--- config.mk ---
export PLATFORM = ihp-sg13g2
export DESIGN_NAME = alu_pipe
export DESIGN_NICKNAME = d
export VERILOG_FILES = /design/src/rtl/alu_pkg.sv /design/src/rtl/alu_mul_iter.sv /design/src/rtl/alu_pipe.sv
export SDC_FILE = /design/constraint.sdc
export NUM_CORES = 1
export LEC_CHECK = 0
export BUFFER_PORTS_ARGS = -buffer_cell sg13g2_buf_2
export CAP_MARGIN = 20
export CORE_MARGIN = 20
export CORE_UTILIZATION = 25
export CTS_CLUSTER_DIAMETER = 100
export DETAILED_ROUTE_END_ITERATION = 16
export GPL_TIMING_DRIVEN = 0
export PLACE_DENSITY = 0.39
export SYNTH_ARGS = -nofsm -noshare
export SYNTH_HDL_FRONTEND = slang
export SYNTH_SLANG_ARGS = --single-unit
--- constraint.sdc ---
create_clock -name clk -period 1.6 [get_ports clk]
set_clock_uncertainty 0.1 [all_clocks]
set_input_delay 0.08 -clock clk [delete_from_list [all_inputs] [get_ports clk]]
set_output_delay 0.08 -clock clk [all_outputs]
set_load 0.05 [all_outputs]
--- src/rtl/alu_pkg.sv ---
// alu_pkg: shared definitions for the pipelined ALU.
// Holds the opcode numbers for both opcode pages, the two-state control FSM
// encoding and a sign-extension helper used for the immediate field.
package alu_pkg;

    // Page 0: base ISA opcodes
    localparam int OP_MOVE = 0;
    localparam int OP_ADD  = 1;
    localparam int OP_AND  = 2;
    localparam int OP_NOT  = 3;
    localparam int OP_NOR  = 4;
    localparam int OP_SLT  = 5;
    localparam int OP_SLL  = 6;
    localparam int OP_SRL  = 7;
    localparam int OP_J    = 8;
    localparam int OP_JAL  = 9;
    localparam int OP_LW   = 10;
    localparam int OP_SW   = 11;
    localparam int OP_BEQ  = 12;
    localparam int OP_BNE  = 13;
    localparam int OP_ADDI = 14;
    localparam int OP_LI   = 15;

    // Page 1: extension opcodes (bit 4 set)
    localparam int OP_SUB  = 16;
    localparam int OP_MUL  = 17;
    localparam int OP_SRA  = 18;
    localparam int OP_XOR  = 19;

    typedef enum logic {
        IDLE     = 1'b0,
        MUL_BUSY = 1'b1
    } state_t;

    // Sign-extend the low 'w' bits of 'val' to 32 bits (1 <= w <= 32).
    // Shifting the field up to bit 31 and arithmetic-shifting it back down
    // replicates its top bit without a variable bit-select.
    function automatic logic [31:0] sext(input logic [31:0] val, input int w);
        logic signed [31:0] t;
        t = $signed(val << (32 - w));
        return t >>> (32 - w);
    endfunction

endpackage

--- src/rtl/alu_mul_iter.sv ---
// alu_mul_iter: iterative unsigned shift-add multiplier.
// Ports:
//   clk, rst_n   clock and asynchronous active-low reset
//   start        capture a and b and begin a WIDTH-iteration multiply
//   a, b         multiplicand and multiplier (sampled only on start)
//   busy         a multiply is in progress (including the done cycle)
//   done         product is final; held for one cycle, then busy drops
//   product      full 2*WIDTH-bit unsigned product
module alu_mul_iter
    import alu_pkg::*;
#(
    parameter int WIDTH = 8
) (
    input  logic                 clk,
    input  logic                 rst_n,
    input  logic                 start,
    input  logic [WIDTH-1:0]     a,
    input  logic [WIDTH-1:0]     b,
    output logic                 busy,
    output logic                 done,
    output logic [2*WIDTH-1:0]   product
);

    localparam int CNT_W = $clog2(WIDTH + 1);

    logic [WIDTH-1:0]   r_mcand;
    logic [2*WIDTH-1:0] r_prod;
    logic [CNT_W-1:0]   r_count;
    logic               r_busy;
    logic [WIDTH:0]     w_sum;

    // The product register starts as {0, multiplier}. Each iteration adds the
    // multiplicand into the upper half when the current multiplier LSB is set,
    // then shifts the whole register (with the add carry) right by one.
    assign w_sum = {1'b0, r_prod[2*WIDTH-1:WIDTH]} + (r_prod[0] ? {1'b0, r_mcand} : '0);

    assign done    = r_busy && (r_count == CNT_W'(WIDTH));
    assign busy    = r_busy;
    assign product = r_prod;

    // Multiply datapath and iteration counter
    always_ff @(posedge clk or negedge rst_n) begin
        if (!rst_n) begin
            r_mcand <= '0;
            r_prod  <= '0;
            r_count <= '0;
            r_busy  <= 1'b0;
        end else if (start) begin
            r_mcand <= a;
            r_prod  <= {{WIDTH{1'b0}}, b};
            r_count <= '0;
            r_busy  <= 1'b1;
        end else if (r_busy) begin
            if (done) begin
                r_busy <= 1'b0;
            end else begin
                r_prod  <= {w_sum, r_prod[WIDTH-1:1]};
                r_count <= r_count + 1'b1;
            end
        end
    end

endmodule

--- src/rtl/alu_pipe.sv ---
// alu_pipe: parametrised ALU with a registered result stage and valid/ready
// handshakes on both sides. Single-cycle ops have latency 1; MUL runs on the
// iterative multiplier and back-pressures the requester while busy.
// Ports:
//   clk, rst_n             clock and asynchronous active-low reset
//   in_valid, in_ready     request handshake
//   op, imm, in0, in1, pc  request fields, sampled on accept
//   out_valid, out_ready   result handshake
//   out                    result
//   take_branch            jump or branch taken
//   overflow               signed overflow (ADD/SUB/ADDI) or MUL high half nonzero
//   zero                   out == 0
//   illegal                op undefined
module alu_pipe
    import alu_pkg::*;
#(
    parameter int WIDTH = 8,
    parameter int IMM_W = 4,
    parameter int OP_W  = 5
) (
    input  logic             clk,
    input  logic             rst_n,
    input  logic             in_valid,
    output logic             in_ready,
    input  logic [OP_W-1:0]  op,
    input  logic [IMM_W-1:0] imm,
    input  logic [WIDTH-1:0] in0,
    input  logic [WIDTH-1:0] in1,
    input  logic [WIDTH-1:0] pc,
    output logic             out_valid,
    input  logic             out_ready,
    output logic [WIDTH-1:0] out,
    output logic             take_branch,
    output logic             overflow,
    output logic             zero,
    output logic             illegal
);

    localparam int MSB = WIDTH - 1;

    state_t                 r_state;
    state_t                 w_nextState;

    logic [31:0]            w_opCode;
    logic                   w_isMul;
    logic                   w_accept;
    logic                   w_mulStart;
    logic                   w_mulBusy;
    logic                   w_mulDone;
    logic [2*WIDTH-1:0]     w_mulProduct;

    logic [WIDTH-1:0]       w_sextImm;
    logic [WIDTH-1:0]       w_sum;
    logic [WIDTH-1:0]       w_diff;
    logic [WIDTH-1:0]       w_negIn1;
    logic [WIDTH-1:0]       w_addi;
    logic signed [WIDTH-1:0] w_sra;

    logic [WIDTH-1:0]       w_result;
    logic                   w_takeBranch;
    logic                   w_overflow;
    logic                   w_illegal;

    logic [WIDTH-1:0]       r_out;
    logic                   r_outValid;
    logic                   r_takeBranch;
    logic                   r_overflow;
    logic                   r_zero;
    logic                   r_illegal;

    assign w_opCode  = 32'(op);
    assign w_isMul   = (w_opCode == OP_MUL);

    // A new request is taken only when idle and the result slot is free or
    // being drained this same cycle, which gives back-to-back throughput.
    assign in_ready   = (r_state == IDLE) && !w_mulBusy && (!r_outValid || out_ready);
    assign w_accept   = in_valid && in_ready;
    assign w_mulStart = w_accept && w_isMul;

    alu_mul_iter #(
        .WIDTH (WIDTH)
    ) u_mul (
        .clk     (clk),
        .rst_n   (rst_n),
        .start   (w_mulStart),
        .a       (in0),
        .b       (in1),
        .busy    (w_mulBusy),
        .done    (w_mulDone),
        .product (w_mulProduct)
    );

    assign w_sextImm = WIDTH'(sext(32'(imm), IMM_W));
    assign w_sum     = in0 + in1;
    assign w_diff    = in0 - in1;
    assign w_negIn1  = '0 - in1;
    assign w_addi    = in1 + w_sextImm;
    assign w_sra     = $signed(in1) >>> imm;

    // Combinational op mux for every single-cycle opcode. MUL is not
    // produced here; its result is loaded from the multiplier when done.
    always_comb begin
        w_result     = '0;
        w_takeBranch = 1'b0;
        w_overflow   = 1'b0;
        w_illegal    = 1'b0;
        case (w_opCode)
            OP_MOVE: w_result = in0;
            OP_ADD: begin
                w_result   = w_sum;
                w_overflow = (in0[MSB] == in1[MSB]) && (w_sum[MSB] != in0[MSB]);
            end
            OP_AND:  w_result = in0 & in1;
            OP_NOT:  w_result = ~in0;
            OP_NOR:  w_result = ~(in0 | in1);
            OP_SLT:  w_result = {{(WIDTH-1){1'b0}}, ($signed(in0) < $signed(in1))};
            OP_SLL:  w_result = in1 << imm;
            OP_SRL:  w_result = in1 >> imm;
            OP_J, OP_JAL: begin
                w_result     = in1 - pc - 1'b1;
                w_takeBranch = 1'b1;
            end
            OP_LW, OP_SW: w_result = in0 + w_sextImm;
            OP_BEQ: begin
                w_result     = w_sextImm;
                w_takeBranch = (in0 == in1);
            end
            OP_BNE: begin
                w_result     = w_sextImm;
                w_takeBranch = (in0 != in1);
            end
            OP_ADDI: begin
                w_result   = w_addi;
                w_overflow = (in1[MSB] == w_sextImm[MSB]) && (w_addi[MSB] != in1[MSB]);
            end
            OP_LI:   w_result = w_sextImm;
            // Overflow is judged as the addition in0 + (-in1)
            OP_SUB: begin
                w_result   = w_diff;
                w_overflow = (in0[MSB] == w_negIn1[MSB]) && (w_diff[MSB] != in0[MSB]);
            end
            OP_MUL:  w_result = '0;
            OP_SRA:  w_result = w_sra;
            OP_XOR:  w_result = in0 ^ in1;
            default: w_illegal = 1'b1;
        endcase
    end

    // FSM state register
    always_ff @(posedge clk or negedge rst_n) begin
        if (!rst_n) begin
            r_state <= IDLE;
        end else begin
            r_state <= w_nextState;
        end
    end

    // FSM next-state logic
    always_comb begin
        w_nextState = r_state;
        case (r_state)
            IDLE:     if (w_mulStart) w_nextState = MUL_BUSY;
            MUL_BUSY: if (w_mulDone)  w_nextState = IDLE;
            default:  w_nextState = IDLE;
        endcase
    end

    // Result register. A MUL accept drops out_valid because in_ready
    // guarantees any previous result is being consumed in that cycle.
    always_ff @(posedge clk or negedge rst_n) begin
        if (!rst_n) begin
            r_out        <= '0;
            r_outValid   <= 1'b0;
            r_takeBranch <= 1'b0;
            r_overflow   <= 1'b0;
            r_zero       <= 1'b0;
            r_illegal    <= 1'b0;
        end else if ((r_state == MUL_BUSY) && w_mulDone) begin
            r_out        <= w_mulProduct[WIDTH-1:0];
            r_outValid   <= 1'b1;
            r_takeBranch <= 1'b0;
            r_overflow   <= |w_mulProduct[2*WIDTH-1:WIDTH];
            r_zero       <= (w_mulProduct[WIDTH-1:0] == '0);
            r_illegal    <= 1'b0;
        end else if (w_accept && !w_isMul) begin
            r_out        <= w_result;
            r_outValid   <= 1'b1;
            r_takeBranch <= w_takeBranch;
            r_overflow   <= w_overflow;
            r_zero       <= (w_result == '0);
            r_illegal    <= w_illegal;
        end else if (w_accept) begin
            r_outValid   <= 1'b0;
        end else if (r_outValid && out_ready) begin
            r_outValid   <= 1'b0;
        end
    end

    assign out         = r_out;
    assign out_valid   = r_outValid;
    assign take_branch = r_takeBranch;
    assign overflow    = r_overflow;
    assign zero        = r_zero;
    assign illegal     = r_illegal;

endmodule

==> results by group, run 1 <==
GRT
  • Vias in the first global route: 7118
  • Largest net degree at the start of global routing: 9
  • Grt ovf: 0
  • GRT Total Usage: 0.08544
  • Initial antenna violation count: 0
  • Global-route wire length before repair: 56.88 mm

CTS
  • H-tree levels: 3
  • Clock buffer depth: 2
  • CTS root buf: buf_8
  • CTS Buf Count: 9
  • Reg clk slew, reported paths: 0.03 ns
  • CTS Sinks: 43
  • CTS tree: built
  • Clock latency on the worst-skew pair: 0.18 ns

Drt
  • DRC: 0
  • Routed vias: 7346
  • ANT nets after route: 0
  • Via/cell ratio: 6.930
  • Post-DR wirelength/cell: 37.66 microns
  • Total wire length: 39.92 mm
  • TritonRoute pass-1 iters: 4
  • DR iter-0 viols: 504

Pwr
  • Max VDD drop: 10.37 mV
  • P_leak: 1764 nW
  • Power Dens Cells: 415.6 nW/um^2
  • Post-layout power: 5.844 mW

Logic synthesis
  • Synth warn: 1
  • Synth unique cells: 36
  • Seq/Total Area, Yosys: 0.2007
  • Leading area contributor after synthesis: dfrbpq_1
  • Mapped Cells: 860
  • Post-synth top cells: nand2_1, o21ai_1, nor2_1
  • Synthesized area: 10500 sq um
  • Top-count cell post-synth: nand2_1
  • Top post-synthesis cells by area: dfrbpq_1, nand2_1, o21ai_1, xnor2_1, mux2_1
  • Synthesized area per cell: 12.21 sq um
  • #FFs+latches synth: 43
  • Primary FF master, synth: dfrbpq_1
  • Top cell type's share of synthesized area: 0.2007
  • Syn Nets: 897

Status
  • Failing checks: setup timing
  • Outcome: finished with violations

Finish
  • Final #Nets: 1094
  • Area delta synth->final: 33.97%
  • Antenna cells: 0
  • Filler cells: 2784
  • Finished Layout Cells: 1060
  • Post-Layout Inst Area: 14060 sq um
  • Sequential cell area: 2110 sq um
  • Area of the multi-input gates: 7608 sq um
  • Share of cells above drive strength 1: 0.2321

Place
  • Placed Area: 11410 sq um
  • Final GP Congestion: 0.5080
  • DP Cell Count: 964
  • # port buffers: 32
  • Pre-CTS setup slack: -1.096 ns
  • DP HPWL: 31.86 mm

Timing
  • Final setup fails: 7
  • Fin worst setup slack: -0.2998 ns
  • Slew Limit Fails: 0
  • Hold Slack: 0.06192 ns
  • RSZ-0062 raised after global routing: true
  • Max_slew headroom: 0.8163
  • Max-fanout violation count: 0
  • Max Clock Freq: 0.5264 GHz
  • Min cycle time layout: 1.900 ns
  • Final hold vios: 0
  • Worst-Margin Slew: 0.4607 ns
  • Ratio of final minimum period to clock period: 1.187

Worst setup path
  • Worst setup path start: imm[0]
  • Data required, critical path: 1.55 ns
  • Flop2flop setup slack: -0.05 ns
  • CP Capture Point: zero
  • Worst reg2reg endpoint: zero
  • WP data arrival: 1.85 ns
  • CP max FO: 8
  • R2r startpoint: u_mul.r_count[0]
  • Startpoint type of the worst setup path: primary input
  • Worst R2R Path Depth: 11
  • Setup crit end kind: register
  • Worst Setup Path Type: primary input to register

Floorplanning
  • I/O Pins: 51
  • Rows: 53
  • Die Wd: 244.9 microns
  • Die footprint: 59980 sq um
  • Tap cells: 0
  • Starting density of the core: 0.2562
  • Die height: 244.9 microns
  • Core area: 40970 sq um

Min path
  • Worst hold-check path type: primary input to register
  • Hold Path Origin: in_valid

Flow run
  • Max-Cap Viols: 0
-- layer usage --
layer / routed length (microns) / global-route usage / up-vias / share of wire
Metal1: - / - / 3480 / -
Metal2: 19490 / 0.2093 / 3513 / 0.49
Metal3: 17730 / 0.1366 / 343 / 0.44
Metal4: 2622 / 0.003893 / 10 / 0.066
Metal5: 80 / 0 / - / 0.0020
-- critical path: stages --
cell and delay [ns]:
buf_16 0.05, buf_16 0.06, buf_16 0.07, buf_8 0.07, buf_16 0.06, buf_16 0.07, nor2_2 0.04, and4_1 0.12
a21oi_2 0.07, nand4_1 0.25, a221oi_1 0.28, nand4_1 0.17, buf_4 0.13, nor4_2 0.10, nand4_1 0.13, o21ai_1 0.10
-- state kept, by name, indices dropped and copies added (netlist names) --
register / flops
u_mul.r_mcand: 8
u_mul.busy: 1
out: 8
u_mul.product: 16
out_valid: 1
overflow: 1
r_state: 1
illegal: 1
take_branch: 1
u_mul.r_count: 4
zero: 1
-- power by group --
part / switching (mW) / internal [mW]
Sequential: 0.207 / 2.07
Combinational: 1.56 / 1.29
Clock: 0.292 / 0.422
Total: 2.06 / 3.78
-- area by class of cell --
class,instances,share of cell area
Sequential cell,43,0.1501
Clock inverter,5,0.001935
Timing Repair Buffer,193,0.1841
Buffer,84,0.09523
Inverter,29,0.01252
Multi-Input combinational cell,697,0.5410
Clock buffer,9,0.01510
-- worst min-delay path by stage --
stage	to	slack, ns	cells after the start
after floorplan	illegal	0.08	0
after global placement	illegal	0.18	2
after detailed placement	out_valid	0.18	3
after CTS	take_branch	0.05	4
after global routing	take_branch	0.05	4
final	take_branch	0.06	4
-- placed cells by master, fill, tap and decap left out, types with 33 or more instances in the layout --
cell type  instances
buf_1            107
buf_2             73
nor2_1            60
a21oi_1           45
nand2_1           89
buf_8             60
xnor2_1           40
dfrbpq_1          41
a22oi_1           33
nand3_1           35
o21ai_1           69
-- timing repair --
item | in CTS | in global routing
setup endpoints to repair | 40 | 30
hold endpoints to repair | 1 | 0
resized for setup | 179 | 81
setup buffers | 48 | 43
pin swaps | 47 | 49
hold buffers | 1 | 0
-- through the flow --
stage / TNS [ns] / utilization
after global routing: -1.539 / 0.3433
after detailed placement: -24.42 / 0.2786
after CTS: -0.8146 / 0.3202
after floorplan: -0.3429 / -
final: -0.9937 / 0.3433
after global placement: -12.62 / 0.2659
-- kinds of logic after synthesis --
| family | count (synthesis) | synth area share |
|---|---|---|
| AOI/OAI and AO/OA | 192 | 0.1895 |
| xor gates and xnor gates | 59 | 0.08160 |
| buffers and inverters | 120 | 0.1039 |
| DFF | 43 | 0.2007 |
| muxes | 36 | 0.07175 |
| and+or+nand+nor | 410 | 0.3525 |
Note: power is estimated with default switching activity, not from simulation.
==> inputs of run 2 (changes only) <==
- BUFFER_PORTS_ARGS: -buffer_cell sg13g2_buf_2 -> -buffer_cell sg13g2_buf_1
- CAP_MARGIN: 20 -> 40
==> run 2 against run 1 <==
  * The flow still finishes with violations (setup timing)
  * Fmax is 5.5% higher
  * Utilization fell by 0.26 points
  * Via count down 0.84%
  * Cell area fell by 0.75%
  * Register-to-register slack about the same
  * Worst setup slack improved by 0.10 ns
  * First-iteration DRC count rose by 4.8%
  * Critical path depth decreased by 4
  * Sequential share of layout area is 0.11 points higher
  * Critical path type unchanged
  * Global-route usage about the same
  * Sequential power is essentially flat
  * Die area unchanged
==> results by group, run 2 (synthesis results as in run 1) <==
Finish
  • Area delta synth->final: 32.96%
  • Antenna cells: 0
  • Max reg flops: 16
  • Most common cell after layout, fill and taps aside: buf_1
  • Filler cells: 2805
  • Final #Nets: 1094
  • Most frequent cells in the layout: buf_1, nand2_1, o21ai_1
  • Sequential cell area: 2110 sq um
  • Final Util: 0.3407
  • Area of the multi-input gates: 7673 sq um
  • Share of cells above drive strength 1: 0.2179

CTS
  • CTS Sinks: 43
  • CTS Buf Count: 9
  • Clock buffer depth: 2
  • Clock latency on the worst-skew pair: 0.18 ns
  • Reg clk slew, reported paths: 0.03 ns
  • H-tree levels: 3
  • CTS tree: built
  • CTS root buf: buf_8

Min path
  • Worst hold-check path type: primary input to register
  • Hold Path Origin: in_valid

GRT
  • Largest net degree at the start of global routing: 9
  • Initial antenna violation count: 0
  • GRT Total Usage: 0.08533
  • Vias in the first global route: 7167
  • Grt ovf: 0
  • Global-route wire length before repair: 56.84 mm

Place
  • Pre-CTS setup slack: -1.053 ns
  • # port buffers: 32
  • Final GP Congestion: 0.5071
  • DP HPWL: 31.88 mm

Timing
  • Max-fanout violation count: 0
  • Fin worst setup slack: -0.2002 ns
  • Worst-Margin Slew: 0.4405 ns
  • Max_slew headroom: 0.8243
  • Hold Slack: 0.07973 ns
  • Min cycle time layout: 1.800 ns
  • Final hold vios: 0
  • Final setup fails: 6
  • Max Clock Freq: 0.5555 GHz
  • Slew Limit Fails: 0
  • Ratio of final minimum period to clock period: 1.125
  • RSZ-0062 raised after global routing: true

Worst setup path
  • Setup crit end kind: register
  • Startpoint type of the worst setup path: primary input
  • R2r startpoint: u_mul.r_count[0]
  • Data required, critical path: 1.55 ns
  • CP max FO: 8
  • Worst setup path start: imm[2]
  • WP data arrival: 1.75 ns
  • Worst Setup Path Type: primary input to register

Drt
  • TritonRoute pass-1 iters: 4
  • WL Metal4: 2.789 mm
  • Routed vias: 7284
  • Wl on Metal2: 19.10 mm
  • Top layer in use: Metal5
  • Via/cell ratio: 6.872
  • DR iter-0 viols: 528
  • DRC: 0
  • Post-DR wirelength/cell: 37.62 microns
  • Metal3 WL post-DR: 17.90 mm
  • ANT nets after route: 0
  • Total wire length: 39.88 mm

Floorplanning
  • Starting density of the core: 0.2562
  • Tap cells: 0
  • Die height: 244.9 microns
  • Die Wd: 244.9 microns
  • I/O Pins: 51
  • Core area: 40970 sq um
  • Rows: 53
  • Die footprint: 59980 sq um

Pwr
  • Post-layout power: 5.886 mW
  • Power Dens Cells: 421.7 nW/um^2
  • Max VDD drop: 8.594 mV
  • P_leak: 1762 nW

Status
  • Outcome: finished with violations
  • Failing checks: setup timing

Flow run
  • Max-Cap Viols: 0
run 2: cell types whose count changed in the layout (fill, tap and decap cells not counted), moves of 3 or more:
cell     previous run  this run
buf_1             107       135
nand2_2             9        12
nand2_1            89        86
buf_4              25        31
buf_2              73        47
buf_8              60        54
nor3_2             12        15
nor3_1             22        19
run 2: stage by stage:
stage | instance area (sq um) | std cells | TNS, ns
final | 13960 | 1060 | -0.6500
after floorplan | 10600 | 860 | -0.3429
after detailed placement | 11360 | 965 | -24.73
after CTS | 12880 | 1029 | -1.041
after global routing | 13960 | 1060 | -1.502
after global placement | 10830 | 892 | -13.52
run 2: worst paths after layout:
path,end,slack [ns],cells past startpoint
worst min register to register,illegal,0.19,2
max in group asynchronous,u_mul.r_mcand[6],0.86,3
worst min-delay path,take_branch,0.08,4
worst max-delay path,zero,-0.20,12
worst max register to register,zero,-0.06,11
min in group asynchronous,out[6],0.21,2
run 2: routing by layer:
metal   up-vias  track usage
Metal1     3494            -
Metal2     3459       0.2033
Metal3      322       0.1378
Metal4        9     0.007858
Metal5        -            0
run 2: timing repair:
item / CTS / global route
endpoints found under the hold margin: 1 / 0
pin swaps: 47 / 58
hold buffers: 1 / 0
resized for setup: 156 / 123
setup endpoints to repair: 40 / 34
setup buffers: 51 / 39
run 2: area by class of cell:
cell class	instances	area share
Buffer	86	0.09607
Clock inverter	5	0.001950
Inverter	29	0.01313
Multi-Input combinational cell	697	0.5498
Clock buffer	9	0.01521
Timing Repair Buffer	191	0.1726
Sequential cell	43	0.1512
run 2: worst max-delay path, stage by stage:
cell and delay (ns):
buf_4 0.08, buf_8 0.08, buf_4 0.10, nor4_2 0.23, mux2_1 0.21, nand2_1 0.04, and4_1 0.17, nand4_1 0.17
a221oi_1 0.18, and4_1 0.21, nand4_1 0.11, o21ai_1 0.09
run 2: where the power goes:
part	internal, mW	switching, mW	total [mW]
Combinational	1.31	1.57	2.88
Clock	0.423	0.297	0.721
Sequential	2.07	0.215	2.28
Total	3.80	2.08	5.89
==> inputs of run 3 (changes only) <==
- BUFFER_PORTS_ARGS: -buffer_cell sg13g2_buf_1 -> unset
- CORE_ASPECT_RATIO: unset -> 2
- DONT_BUFFER_PORTS: unset -> 1
- PLACE_DENSITY: 0.39 -> 0.38
- RECOVER_POWER: unset -> 100
==> run 3 against run 2 <==
  * The flow still finishes with violations (setup timing)
  * Wire length rose by 13%
  * Sequential share of layout area about the same
  * Critical path depth stayed put
  * Non-clock buffer count down 40
  * Fmax down 11%
  * Register-to-register slack lost 0.26 ns
  * Worst setup slack got worse by 0.23 ns
  * Clock-buffer cell count is the same
  * Combinational power shrank 4%
  * Flip-flop and latch count unchanged
==> results by group, run 3 (synthesis results as in run 1) <==
Finish
  • Area delta synth->final: 33.15%
  • Final Util: 0.3412
  • Antenna cells: 0
  • Filler cells: 2809
  • Most common cell after layout, fill and taps aside: buf_1
  • Finished Layout Cells: 1020
  • Final #Nets: 1054
  • Share of cells above drive strength 1: 0.2088
  • Max reg flops: 16
  • Most frequent cells in the layout: buf_1, nand2_1, o21ai_1

Drt
  • DRC: 0
  • Total wire length: 45.07 mm
  • Post-DR wirelength/cell: 44.19 microns
  • ANT nets after route: 0
  • Via/cell ratio: 7.453
  • DR iter-0 viols: 773
  • TritonRoute pass-1 iters: 5
  • Routed vias: 7602

CTS
  • H-tree levels: 3
  • Reg clk slew, reported paths: 0.02 ns
  • CTS root buf: buf_16
  • CTS Sinks: 43
  • Clock buffer depth: 2
  • Clock latency on the worst-skew pair: 0.16 ns
  • CTS Buf Count: 9
  • CTS tree: built

Pwr
  • Power Dens Cells: 465.4 nW/um^2
  • Post-layout power: 6.504 mW
  • P_leak: 1769 nW
  • Max VDD drop: 4.628 mV

Timing
  • Max-fanout violation count: 0
  • RSZ-0062 raised after global routing: true
  • Max_slew headroom: 0.7990
  • Max Clock Freq: 0.4919 GHz
  • Final setup fails: 43
  • Worst-Margin Slew: 0.5039 ns
  • Fin worst setup slack: -0.4331 ns
  • Slew Limit Fails: 0
  • Ratio of final minimum period to clock period: 1.271
  • Min cycle time layout: 2.033 ns
  • Final hold vios: 0

GRT
  • GRT Total Usage: 0.09809
  • Initial antenna violation count: 0
  • Vias in the first global route: 6957
  • Largest net degree at the start of global routing: 23
  • Global-route wire length before repair: 61.74 mm
  • Grt ovf: 0

Worst setup path
  • CP max FO: 3
  • WP data arrival: 1.97 ns
  • Worst R2R Path Depth: 12
  • Flop2flop setup slack: -0.32 ns
  • Setup crit end kind: register
  • Worst Setup Path Type: primary input to register
  • Worst reg2reg endpoint: u_mul.product[8]
  • Data required, critical path: 1.54 ns
  • R2r startpoint: out_valid
  • Startpoint type of the worst setup path: primary input

Floorplanning
  • I/O Pins: 51
  • Die footprint: 60970 sq um
  • Core area: 40960 sq um
  • Rows: 75
  • Die height: 329.8 microns
  • Tap cells: 0
  • Starting density of the core: 0.2563
  • Die Wd: 184.9 microns

Status
  • Outcome: finished with violations
  • Failing checks: setup timing

Min path
  • Hold Crit Depth: 3
  • Hold Path Origin: in_valid
  • Worst hold-check path type: primary input to register
  • Hold Crit Endpoint: take_branch

Place
  • Final GP Congestion: 0.4955
  • DP Cell Count: 926
  • DP HPWL: 36.89 mm
  • # port buffers: 0
  • Pre-CTS setup slack: -1.220 ns

Flow run
  • Max-Cap Viols: 0
[run 3: repair_timing]
item                                    4_1_cts  5_1_grt
setup buffers                                51       31
pin swaps                                    45       28
gates resized for setup                     201       61
endpoints found under the setup margin       43       43
hold buffers                                  3        0
hold endpoints to repair                     23        0
[run 3: how the worst max path moves through the flow]
stage              start                 to  slack [ns]
2_1_floorplan  out_valid  u_mul.product[14]       -0.05
3_3_place_gp      in1[3]               zero       -0.66
3_5_place_dp      imm[1]               zero       -1.22
4_1_cts           imm[2]               zero       -0.33
5_1_grt           in1[3]               zero       -0.47
6_report          imm[1]               zero       -0.43
[run 3: critical path, cell delays in order]
cell	delay (ns)
buf_16	0.06
buf_16	0.07
buf_16	0.07
nor4_2	0.26
mux2_1	0.23
nand2_2	0.04
and4_2	0.21
nand4_1	0.31
a221oi_1	0.21
and4_1	0.21
nand4_1	0.12
o21ai_1	0.10
[run 3: routing by layer]
layer | global-route usage | share of wire | up-vias | wire length (microns)
Metal5 | 0 | 0.00042 | - | 19
Metal4 | 0.03193 | 0.17 | 6 | 7488
Metal3 | 0.1020 | 0.31 | 554 | 13770
Metal2 | 0.2830 | 0.53 | 3639 | 23790
Metal1 | - | - | 3403 | -
[run 3: area by class of cell]
cell class | count | area (sq um) | area share
Timing Repair Buffer | 148 | 2221 | 0.1589
Inverter | 29 | 208.7 | 0.01493
Buffer | 89 | 1403 | 0.1004
Multi-Input combinational cell | 697 | 7599 | 0.5437
Clock buffer | 9 | 408.2 | 0.02921
Clock inverter | 5 | 27.22 | 0.001947
Sequential cell | 43 | 2110 | 0.1510
[run 3: per-stage QoR]
stage	setup TNS (ns)	hold WS, ns	cell area, sq um
CTS	-8.479	0.001299	13330
global placement	-15.55	0.1238	10600
finish	-9.579	0.007771	13980
detailed placement	-28.33	0.1257	11080
floorplan	-0.3429	0.07701	10600
global route	-13.69	0.009396	13980
[run 3: power by group]
group	internal, mW	switching (mW)
clock network	0.826	0.371
logic	1.35	1.42
registers	2.07	0.469
